[config.mk]
export PLATFORM = ihp-sg13g2
export DESIGN_NAME = coherent_bus_arbiter
export DESIGN_NICKNAME = d
export VERILOG_FILES = /design/src/rtl/coherent_bus_arbiter.sv
export SDC_FILE = /design/constraint.sdc
export NUM_CORES = 1
export LEC_CHECK = 0
export BUFFER_PORTS_ARGS = -buffer_cell sg13g2_buf_4
export CAP_MARGIN = 20
export CELL_PAD_IN_SITES_DETAIL_PLACEMENT = 1
export CELL_PAD_IN_SITES_GLOBAL_PLACEMENT = 1
export CORE_ASPECT_RATIO = 1.75
export CORE_MARGIN = 24
export CORE_UTILIZATION = 20
export CTS_BUF_LIST = sg13g2_buf_2 sg13g2_buf_4 sg13g2_buf_8
export CTS_CLUSTER_DIAMETER = 120
export DETAILED_ROUTE_END_ITERATION = 7
export GPL_ROUTABILITY_DRIVEN = 0
export HOLD_SLACK_MARGIN = 0.05
export PLACE_DENSITY_LB_ADDON = 0.1
export RECOVER_POWER = 25
export SYNTH_ARGS = -nofsm -noshare
export SYNTH_HDL_FRONTEND = slang
export SYNTH_SLANG_ARGS = --single-unit
[constraint.sdc]
create_clock -name CLK -period 1.8 [get_ports CLK]
set_input_delay 0.45 -clock CLK [delete_from_list [all_inputs] [get_ports CLK]]
set_output_delay 0.45 -clock CLK [all_outputs]
set_load 0.02 [all_outputs]
[src/rtl/coherent_bus_arbiter.sv]
// N-cache MSI snooping bus arbiter: grants dcaches (then the icache) onto one memory port and moves WORDS-word blocks.
// Define COHERENT_BUS_RR_ARB_EN for round-robin dcache arbitration; otherwise the lowest index wins.
module coherent_bus_arbiter #(
   parameter int NCACHE = 2,
   parameter int WORDS  = 2
) (
   input  logic                 CLK,
   input  logic                 RST,
   input  logic [NCACHE-1:0]    dREN,
   input  logic [NCACHE-1:0]    dWEN,
   input  logic [32*NCACHE-1:0] daddr,
   input  logic [32*NCACHE-1:0] dstore,
   input  logic [NCACHE-1:0]    cctrans,
   input  logic [NCACHE-1:0]    ccwrite,
   input  logic [NCACHE-1:0]    snoop_hit,
   input  logic [NCACHE-1:0]    snoop_dirty,
   output logic [NCACHE-1:0]    dwait,
   output logic [31:0]          dload,
   output logic [NCACHE-1:0]    ccwait,
   output logic [NCACHE-1:0]    ccinv,
   output logic [31:0]          ccsnoopaddr,
   input  logic                 iREN,
   input  logic [31:0]          iaddr,
   output logic                 iwait,
   output logic [31:0]          iload,
   output logic                 ramREN,
   output logic                 ramWEN,
   output logic [31:0]          ramaddr,
   output logic [31:0]          ramstore,
   input  logic [31:0]          ramload,
   input  logic                 ramrdy
);

   localparam int GW = $clog2(NCACHE);
   localparam int KW = (WORDS > 1) ? $clog2(WORDS) : 1;
   localparam logic [31:0]   BLOCK_MASK = 32'(WORDS * 4 - 1);
   localparam logic [KW-1:0] LAST_WORD  = KW'(WORDS - 1);

   localparam logic [2:0] IDLE   = 3'd0;
   localparam logic [2:0] ICACHE = 3'd1;
   localparam logic [2:0] SNOOP  = 3'd2;
   localparam logic [2:0] FLUSH  = 3'd3;
   localparam logic [2:0] WB     = 3'd4;
   localparam logic [2:0] LD     = 3'd5;

   logic [2:0]        state;
   logic [GW-1:0]     grant;
   logic [GW-1:0]     snooper;
   logic [GW-1:0]     pick;
   logic [GW-1:0]     dirty_pick;
   logic              found;
   logic              dirty_found;
   logic [KW-1:0]     word;
   logic              last_word;
   logic [NCACHE-1:0] req;
   logic [NCACHE-1:0] grant_mask;
   logic [NCACHE-1:0] dirty_others;
   logic [31:0]       daddr_lane [NCACHE];
   logic [31:0]       dstore_lane [NCACHE];
   logic [31:0]       grant_addr;
   logic [31:0]       word_addr;
   logic              unused_snoop_hit;

   for (genvar i = 0; i < NCACHE; i++) begin : g_lane
      assign daddr_lane[i]  = daddr[32*i +: 32];
      assign dstore_lane[i] = dstore[32*i +: 32];
   end

   assign req              = dREN | dWEN;
   assign grant_mask       = {{(NCACHE-1){1'b0}}, 1'b1} << grant;
   assign dirty_others     = snoop_dirty & ~grant_mask;
   assign grant_addr       = daddr_lane[grant];
   assign word_addr        = (grant_addr & ~BLOCK_MASK) | (32'(word) << 2);
   assign last_word        = (word == LAST_WORD);
   assign dload            = ramload;
   assign iload            = ramload;
   assign unused_snoop_hit = ^snoop_hit;

   // The requester's own snoop response is meaningless, so only other caches can supply dirty data.
   always_comb begin
      dirty_pick  = '0;
      dirty_found = 1'b0;
      for (int i = 0; i < NCACHE; i++) begin
         if (!dirty_found && dirty_others[i]) begin
            dirty_pick  = GW'(i);
            dirty_found = 1'b1;
         end
      end
   end

`ifdef COHERENT_BUS_RR_ARB_EN
   logic [GW-1:0] rr_ptr;
   logic [GW:0]   rr_sum;
   logic [GW-1:0] rr_idx;

   always_comb begin
      pick   = '0;
      found  = 1'b0;
      rr_sum = '0;
      rr_idx = '0;
      for (int i = 0; i < NCACHE; i++) begin
         rr_sum = {1'b0, rr_ptr} + (GW+1)'(i);
         if (rr_sum >= (GW+1)'(NCACHE))
            rr_sum = rr_sum - (GW+1)'(NCACHE);
         rr_idx = rr_sum[GW-1:0];
         if (!found && req[rr_idx]) begin
            pick  = rr_idx;
            found = 1'b1;
         end
      end
   end

   // Pointer moves past the cache whose block just finished, so the next search starts after it.
   always_ff @(posedge CLK) begin
      if (RST)
         rr_ptr <= '0;
      else if ((state == WB || state == LD) && ramrdy && last_word)
         rr_ptr <= (grant == GW'(NCACHE - 1)) ? '0 : grant + 1'b1;
   end
`else
   always_comb begin
      pick  = '0;
      found = 1'b0;
      for (int i = 0; i < NCACHE; i++) begin
         if (!found && req[i]) begin
            pick  = GW'(i);
            found = 1'b1;
         end
      end
   end
`endif

   always_ff @(posedge CLK) begin
      if (RST) begin
         state   <= IDLE;
         grant   <= '0;
         snooper <= '0;
         word    <= '0;
      end else begin
         case (state)
            IDLE: begin
               word <= '0;
               if (found) begin
                  grant <= pick;
                  if (dWEN[pick])
                     state <= WB;
                  else if (cctrans[pick])
                     state <= SNOOP;
                  else
                     state <= LD;
               end else if (iREN) begin
                  state <= ICACHE;
               end
            end
            ICACHE: if (ramrdy) state <= IDLE;
            SNOOP: begin
               if (dirty_found) begin
                  snooper <= dirty_pick;
                  state   <= FLUSH;
               end else begin
                  state <= LD;
               end
            end
            FLUSH: begin
               if (ramrdy) begin
                  if (last_word) begin
                     word  <= '0;
                     state <= LD;
                  end else begin
                     word <= word + 1'b1;
                  end
               end
            end
            WB, LD: begin
               if (ramrdy) begin
                  if (last_word) begin
                     word  <= '0;
                     state <= IDLE;
                  end else begin
                     word <= word + 1'b1;
                  end
               end
            end
            default: state <= IDLE;
         endcase
      end
   end

   // Strobes decode straight from the registered state; only the wait pulses follow ramrdy.
   always_comb begin
      dwait       = '1;
      iwait       = 1'b1;
      ramREN      = 1'b0;
      ramWEN      = 1'b0;
      ramaddr     = '0;
      ramstore    = '0;
      ccsnoopaddr = '0;
      ccwait      = '0;
      ccinv       = '0;
      case (state)
         ICACHE: begin
            ramREN  = 1'b1;
            ramaddr = iaddr;
            iwait   = ~ramrdy;
         end
         SNOOP: begin
            ccwait      = ~grant_mask;
            ccsnoopaddr = grant_addr;
            if (ccwrite[grant])
               ccinv = ~grant_mask;
         end
         FLUSH: begin
            ramWEN      = 1'b1;
            ramaddr     = word_addr;
            ramstore    = dstore_lane[snooper];
            ccsnoopaddr = word_addr;
            ccwait      = ~grant_mask;
         end
         WB: begin
            ramWEN   = 1'b1;
            ramaddr  = word_addr;
            ramstore = dstore_lane[grant];
            if (ramrdy)
               dwait = ~grant_mask;
         end
         LD: begin
            ramREN  = 1'b1;
            ramaddr = word_addr;
            if (ramrdy)
               dwait = ~grant_mask;
         end
         default: ;
      endcase
   end

endmodule
==> After elaboration in Yosys (flattened, before gate mapping) <==
Index checks and enable logic that the tools add are counted.
{ "word_totals": {"reg_bits": 6, "latchBits": 0, "ram_bits": 0, "rom_bits": 0, "inputBits": 208, "out_inout_bits": 169, "wordCells": 90, "n_memories": 0} }
{ "op_classes": {"add_sub_neg": 1, "multipliers": 0, "div": 0, "magnitude_cmp": 4, "n_eq_ne": 12, "shifts": 1, "mux": 46, "bitwise": 7, "n_reduce_logical": 15} }
{ "op_table": {"columns": ["op", "n"], "rows": [
  ["$mux 32", 9],
  ["$pmux 32 s2", 3],
  ["$or 32x3->32", 1],
  ["$mux 3", 10],
  ["$mux 1", 17],
  ["$pmux 3 s5", 1],
  ["$mux 2", 5],
  ["$reduce_or 2->1", 4],
  ["$eq 3x2->1 const B", 2],
  ["$eq 3x3->1 const B", 2],
  ["$ne 2x1->1 const B", 3],
  ["$ne 2x2->1 const B", 3],
  ["$reduce_and 2->1", 3],
  ["$reduce_and 6->1", 1],
  ["$ge 2x2->1 const B", 2],
  ["$lt 1x2->1 const B", 2],
  ["$not 1->2", 2],
  ["$eq 3x1->1 const B", 1],
  ["$logic_not 3->1", 1],
  ["$ne 3x3->1 const B", 1],
  ["$reduce_or 3->1", 1],
  ["$and 2x2->2", 1],
  ["$logic_and 1x1->1", 2],
  ["$logic_not 1->1", 2],
  ["other kinds (7)", 7]
]} }

==> Logic depth before layout (Yosys ltp) <==
Gate-level depths: netlist of run 1.
{ "depth": {"word_depth": 11, "ltp_mapped": 8, "ltp_nobuf": 5} }

==> Least setup slack after synthesis of run 1 <==
No wires, ideal clock.
{ "synth_path": {"path_type": "reg-to-output", "startpoint": "register state[1]", "endpoint": "output port ramstore[10]", "t_arrival_ns": 0.863, "path_slack_ns": 0.487, "stages_incl_launch_ff": 8, "path_buffers": 3, "cell_sequence": "dfrbpq_1 -> buf_8 -> nand3b_1 -> o21ai_1 -> buf_8 -> buf_8 -> a22oi_1 -> inv_1"} }
{ "synth_via": {"elab_chain_len": 2} }
{ "synth_lines": {"columns": ["item", "line", "text"], "rows": [
  ["start: declaration", "46", "logic [2:0] state;"],
  ["start signal: assignment", "135", "state <= IDLE;"],
  ["start signal: assignment", "146", "state <= WB;"],
  ["start signal: assignment", "148", "state <= SNOOP;"],
  ["$eq 3x3->1 or $eq 3x2->1 (tied branches)", "200", "case (state)"],
  ["$pmux 32 s2 *", "200", null],
  ["end: declaration", "29", "output logic [31:0] ramstore,"]
]} }
Every way passes the cells marked *; elsewhere a longest branch is shown, timed or not.

==> Worst setup path after layout of run 1 <==
{ "layout_path": {"startpoint": "register state[2]", "endpoint": "output port ccsnoopaddr[22]"} }
{ "layout_via": {"elab_chain_len": 2} }
{ "layout_lines": {"columns": ["item", "line", "text"], "rows": [
  ["$eq 3x2->1", "200", null],
  ["$pmux 32 s2 *", "200", null],
  ["end: declaration", "21", "output logic [31:0] ccsnoopaddr,"]
]} }
Marks and branches as above.

==> key figures, run 1 <==
CTS
  • Insertion delay to the later sink of the worst-skew pair: 0.12 ns
  • CTS Buf Count: 3
  • CTS root buffer: buf_8
  • Hold buffer count at CTS: 0
  • CTS tree: built
  • Clock Path Buffers: 2
  • Clock transition at the registers of the reported paths: 0.02 ns
  • Number of clock sinks seen by CTS: 6
  • Count of H-tree levels built during CTS: 1

Finish
  • Most common cell after layout, fill and taps aside: buf_4
  • Top library cells by usage in the layout, fill and taps aside: buf_4 (279), inv_1 (68), a22oi_1 (68), and2_1 (41)
  • Fraction of layout instances using a drive strength above 1: 50.3%
  • Final Instance Count excl. Fillers: 604
  • Seq. cell area: 296 µm²
  • Fill cell total of the finished layout: 1,403
  • Layout overhead on the synthesized area: 100%
  • Core Util, Final: 41.4%
  • Ant diodes: 0
  • Combined area of the multi-input logic cells: 2160 µm²
  • Number of nets at the end of the flow: 814

Synth
  • Number of cells produced by synthesis: 358
  • Number of distinct standard cells referenced by the synthesized netlist: 26
  • Largest area contributor in the netlist: a22oi_1
  • Sequential area share after synthesis: 7.95%
  • Average cell area after synthesis: 10.3 µm²
  • Netlist area before placement: 3700 µm²
  • Synth Warn #: 1
  • Fraction of post-synthesis cell area in the top cell type by area: 20.0%
  • Total of flip-flops plus latches after synthesis: 6
  • Leading cell types by total area after synthesis: a22oi_1 (20%), mux2_1 (15%), buf_1 (14%)
  • Ys flop type: dfrbpq_1

STA
  • Final clock period utilization by the worst path: 93.4%
  • Highest clock rate: 595 MHz
  • Number of endpoints with negative hold slack in the final report: 0
  • Slew Limit Headroom: 90.4%
  • Setup repair after global routing missed its margin: false
  • Setup skew after layout: 0.000224 ns
  • Minimum period implied by the final worst setup slack: 1.68 ns
  • Setup tns final: 0 ns
  • Worst slew pin tran: 0.240 ns
  • Setup violations, final: 0
  • Slew Limit Fails: 0
  • Max-fanout violation count: 0

Placed design
  • Instance count after placement with tap cells included: 599
  • Port Buffers: 278
  • Post-DP HPWL: 21.0 mm

GRT
  • Maximum number of pins on one net before global-route repair: 9
  • Wire length of the first global-routing pass: 30.1 mm
  • Global route overflow: 0
  • Vias in the first global route: 3,399
  • Initial antenna violation count: 0
  • Global routing usage summed across all routing layers: 8.43%

Detailed routing
  • DRC violations left: 0
  • Post-detailed-route via-to-cell ratio: 5.18
  • Drt first pass iters: 4
  • Final antenna-violating net count: 0
  • Metal2 WL: 11.7 mm
  • Overall routed net length: 22.4 mm
  • Total Metal3 wirelength after detailed routing: 10.0 mm
  • Count of vias placed by the detailed router: 3,129
  • Initial DRC count: 125
  • Wire length on Metal4: 752 µm
  • Wire per inst: 37.1 µm

Power and ir drop
  • Max VDD drop: 7.29 mV
  • Total power density per cell area: 444 nW/µm²
  • Part of the power in combinational logic: 86.4%
  • Leakage component of the power: 664 nW
  • Sw Pwr: 0.00153 W
  • Fraction of power spent switching nets: 46.5%
  • Clock power frac: 5.0%
  • Sequential power share: 8.6%
  • Cell-internal power: 0.00176 W

Floorplanning
  • Ports placed on the boundary: 377
  • Core Rows: 46
  • Full die area: 34,400 µm²
  • Starting density of the core: 20.7%
  • Die Ht: 228 µm
  • Well tap count: 0
  • Die boundary width: 151 µm
  • Floorplan Core Area: 17,900 µm²

Status
  • Run status: finished clean

Setup path
  • WP data arrival: 1.23 ns
  • CP endpoint kind: primary output
  • Critical Path Source Type: register
  • Path type of the worst setup path: reg -> out
  • Worst path most repeated cell: buf_1
  • List of cells traversed by the critical path: buf_1, buf_1, nor2b_1, buf_4, buf_2, buf_1, and2_1, buf_4
  • Max stage delay on crit path: 0.17 ns
  • Maximum net fanout on the critical path: 8
  • Cell with the biggest individual delay on the critical path: dfrbpq_1
  • Data required time of the worst path: 1.35 ns

Flow run
  • MaxCap Viol Count: 0

Hold path
  • HP Class: reg -> reg
==> final cells by class <==
| class | instances | area share (%) |
|---|---|---|
| Inverter | 69 | 5.10 |
| Multi-Input combinational cell | 192 | 29.1 |
| Timing Repair Buffer | 328 | 60.2 |
| Sequential cell | 6 | 4.00 |
| Tie cell | 6 | 0.589 |
| Clock buffer | 3 | 0.957 |
==> timing repair <==
action                                 in CTS  in global routing
setup endpoints to repair                   8                 36
pin swaps                                   1                  1
setup buffers                               2                  0
resized for setup                           0                  8
endpoints found under the hold margin       0                  0
==> worst paths after layout <==
| check | start | to | slack, ns | depth (start not counted) |
|---|---|---|---|---|
| worst max-delay path | state[2] | ccsnoopaddr[22] | 0.12 | 8 |
| worst min-delay path | snooper | snooper | 0.41 | 3 |
| worst max register to register | state[2] | state[2] | 0.48 | 7 |
| worst min register to register | snooper | snooper | 0.41 | 3 |
==> cell usage after synthesis, types with 6 or more instances <==
cell	number
buf_1	70
a22oi_1	68
inv_1	68
and2_1	41
mux2_1	30
buf_8	12
o21ai_1	9
buf_2	8
a21oi_1	7
nor2_1	7
dfrbpq_1	6
nand2_1	6
==> state kept, by name, summed over array words and instances (netlist names) <==
name / cells
grant: 1
state: 3
snooper: 1
last_word: 1
==> through the flow <==
stage / worst slack [ns] / power (W) / area [µm²] / hold WS (ns)
after global placement: 0.164 / 0.00310 / 7290 / 0.408
after global routing: 0.00350 / 0.00353 / 7400 / 0.433
after floorplan: 0.487 / 0.00188 / 3730 / 0.333
after detailed placement: 0.108 / 0.00313 / 7290 / 0.404
after CTS: 0.0426 / 0.00332 / 7380 / 0.410
final: 0.118 / 0.00328 / 7400 / 0.406
==> power by group through the flow <==
stage	combinational (W)	sequential, W	clock (W)
floorplan	0.00162	0.000267	0
global placement	0.00282	0.000282	0
detailed placement	0.00285	0.000284	0
CTS	0.00287	0.000282	0.000166
global route	0.00307	0.000289	0.000171
finish	0.00284	0.000284	0.000163
==> worst max-delay path: cells and delay by family (launching register included) <==
kind / cells / cell delay, ns
DFF: 1 / 0.17
buffers and inverters: 6 / 0.74
and+or+nand+nor: 2 / 0.20
==> routing by layer <==
layer	share of wire, %	track usage (%)	up-vias
Metal3	45	12.6	89
Metal4	3.4	0.609	0
Metal1	-	-	1616
Metal5	0	0	-
Metal2	52	21.4	1424
==> kinds of logic after synthesis <==
logic type,count (synthesis),synth area share [%]
multiplexers,30,14.7
buffers and inverters,159,33.6
other,1,0.196
flip-flops,6,7.95
AND/OR/NAND/NOR,74,18.1
AO/OA/AOI/OAI,87,25.0
XOR/XNOR,1,0.393
Note: power is estimated with default switching activity, not from simulation.
==> run 2, diff against run 1 <==
- CORE_ASPECT_RATIO: 1.75 -> default
==> key figures, run 2 (synthesis results as in run 1) <==
Detailed routing
  • Wire per inst: 36.1 µm (-2.8%)
  • Post-detailed-route via-to-cell ratio: 5.06 (-2.3%)
  • Drt first pass iters: 4 (unchanged)
  • Final antenna-violating net count: 0 (unchanged)
  • Initial DRC count: 126 (+0.80%)
  • Wire length on Metal4: 223 µm (-70%)
  • Overall routed net length: 21.5 mm (-4.3%)
  • DRC violations left: 0 (unchanged)
  • Count of vias placed by the detailed router: 3,012 (-3.7%)
  • Total Metal3 wirelength after detailed routing: 9.72 mm (-2.8%)
  • Metal2 WL: 11.5 mm (-1.3%)

Finish
  • Layout overhead on the synthesized area: 98.2%
  • Number of nets at the end of the flow: 805 (-1.1%)
  • Top library cells by usage in the layout, fill and taps aside: buf_4 (285), inv_1 (68), a22oi_1 (68), and2_1 (41), mux2_1 (30)
  • Largest register by flop count: state
  • Fraction of layout instances using a drive strength above 1: 51.8% (+1.4 points)
  • Most common cell after layout, fill and taps aside: buf_4
  • Ant diodes: 0 (unchanged)
  • Final Instance Count excl. Fillers: 595 (-1.5%)
  • Number of flip-flops in the largest register: 3 (unchanged)

STA
  • Setup violations, final: 0 (unchanged)
  • Slew Limit Fails: 0 (unchanged)
  • Number of endpoints with negative hold slack in the final report: 0 (unchanged)
  • Max-fanout violation count: 0 (unchanged)
  • Setup skew after layout: 0.00251 ns (+0.00229 ns)
  • Slew Limit Headroom: 89.6% (-0.80 points)
  • Setup repair after global routing missed its margin: false
  • WHS: 0.397 ns (-0.00860 ns)
  • Setup tns final: 0 ns (unchanged)
  • Worst slew pin tran: 0.260 ns (+0.0200 ns)
  • Final clock period utilization by the worst path: 92.9% (-0.50 points)
  • Minimum period implied by the final worst setup slack: 1.67 ns (-0.00898 ns)
  • Highest clock rate: 598 MHz (+0.54%)

CTS
  • Clock transition at the registers of the reported paths: 0.03 ns (about the same)
  • CTS tree: built
  • Insertion delay to the later sink of the worst-skew pair: 0.16 ns (+0.04 ns)
  • CTS Buf Count: 3 (unchanged)
  • Number of clock sinks seen by CTS: 6 (unchanged)
  • Count of H-tree levels built during CTS: 1 (unchanged)
  • CTS root buffer: buf_4
  • Clock Path Buffers: 2 (unchanged)
  • Hold buffer count at CTS: 0 (unchanged)

Floorplanning
  • Core Rows: 35 (-24%)
  • Die boundary width: 184 µm (+22%)
  • Floorplan Core Area: 18,000 µm² (+0.62%)
  • Ports placed on the boundary: 377 (unchanged)
  • Starting density of the core: 20.6% (-0.13 points)
  • Full die area: 33,800 µm² (-1.5%)
  • Well tap count: 0 (unchanged)
  • Die Ht: 184 µm (-19%)

Hold path
  • HP Class: reg -> reg

Placed design
  • Port Buffers: 278 (unchanged)
  • Instance count after placement with tap cells included: 590 (-1.5%)
  • Post-DP HPWL: 20.0 mm (-4.8%)

GRT
  • Global routing usage summed across all routing layers: 8.09% (-0.33 points)
  • Wire length of the first global-routing pass: 29.4 mm (-2.2%)
  • Maximum number of pins on one net before global-route repair: 9 (unchanged)
  • Initial antenna violation count: 0 (unchanged)
  • Vias in the first global route: 3,271 (-3.8%)
  • Global route overflow: 0 (unchanged)

Setup path
  • WP data arrival: 1.22 ns (about the same)
  • Data required time of the worst path: 1.35 ns (about the same)
  • Cell with the biggest individual delay on the critical path: dfrbpq_2
  • List of cells traversed by the critical path: buf_1, nor3_2, buf_4, buf_1, a22oi_1, inv_1, buf_4
  • Critical Path Source Type: register
  • Path type of the worst setup path: reg -> out
  • Maximum net fanout on the critical path: 8 (unchanged)
  • Max stage delay on crit path: 0.23 ns (+0.06 ns)
  • CP endpoint kind: primary output

Power and ir drop
  • Max VDD drop: 4.26 mV (-42%)
  • Leakage component of the power: 680 nW (+2.3%)
  • Total power density per cell area: 433 nW/µm² (-2.4%)

Status
  • Run status: finished clean

Flow run
  • MaxCap Viol Count: 0 (unchanged)
-- run 2: per-stage QoR --
stage          instance area [µm²]  util (%)  setup slack [ns]  power, W
6_report                      7330      40.8             0.127   0.00318
5_1_grt                       7330      40.8           0.00639   0.00342
4_1_cts                       7300      40.6           0.00419   0.00321
3_5_place_dp                  7230      40.2             0.170   0.00308
2_1_floorplan                 3730         -             0.487   0.00188
3_3_place_gp                  7230      40.2             0.188   0.00305
-- run 2: layout make-up --
| type | instances | area, µm² |
|---|---|---|
| Multi-Input combinational cell | 192 | 2160 |
| Clock buffer | 3 | 43.5 |
| Sequential cell | 6 | 299 |
| Tie cell | 6 | 43.5 |
| Timing Repair Buffer | 319 | 4410 |
| Inverter | 69 | 377 |
| Fill cell | 1370 | 10600 |
-- run 2: repair_timing --
item / in CTS / in global routing
pin swaps: 1 / 1
gates resized for setup: 2 / 7
setup endpoints to repair: 7 / 31
setup buffers: 1 / 1
-- run 2: path summary, 6_finish.rpt --
| kind | from | end | slack (ns) | depth (start not counted) |
|---|---|---|---|---|
| setup reg to reg | state[2] | last_word | 0.67 | 8 |
| hold / removal | state[1] | state[1] | 0.40 | 2 |
| hold reg to reg | state[1] | state[1] | 0.40 | 2 |
| setup / recovery | state[1] | ramaddr[16] | 0.13 | 7 |
-- run 2: metal layers --
layer	vias up	GRT usage, %	share of wire (%)
Metal5	-	0	0
Metal4	0	0.133	1.0
Metal3	32	12.9	45
Metal2	1381	20.2	54
Metal1	1599	-	-
-- run 2: report_power, final --
| part | total (W) | internal [W] | switching, W |
|---|---|---|---|
| clock | 0.0000927 | 0.0000606 | 0.0000315 |
| sequential | 0.000303 | 0.000250 | 0.0000530 |
| combinational | 0.00278 | 0.00138 | 0.00140 |
-- run 2: worst max-delay path, delay by kind of cell, from the launching register on --
| kind | cells | cell delay (ns) |
|---|---|---|
| buffers and inverters | 5 | 0.61 |
| DFF | 1 | 0.23 |
| and+or+nand+nor | 1 | 0.12 |
| AOI/OAI and AO/OA | 1 | 0.11 |
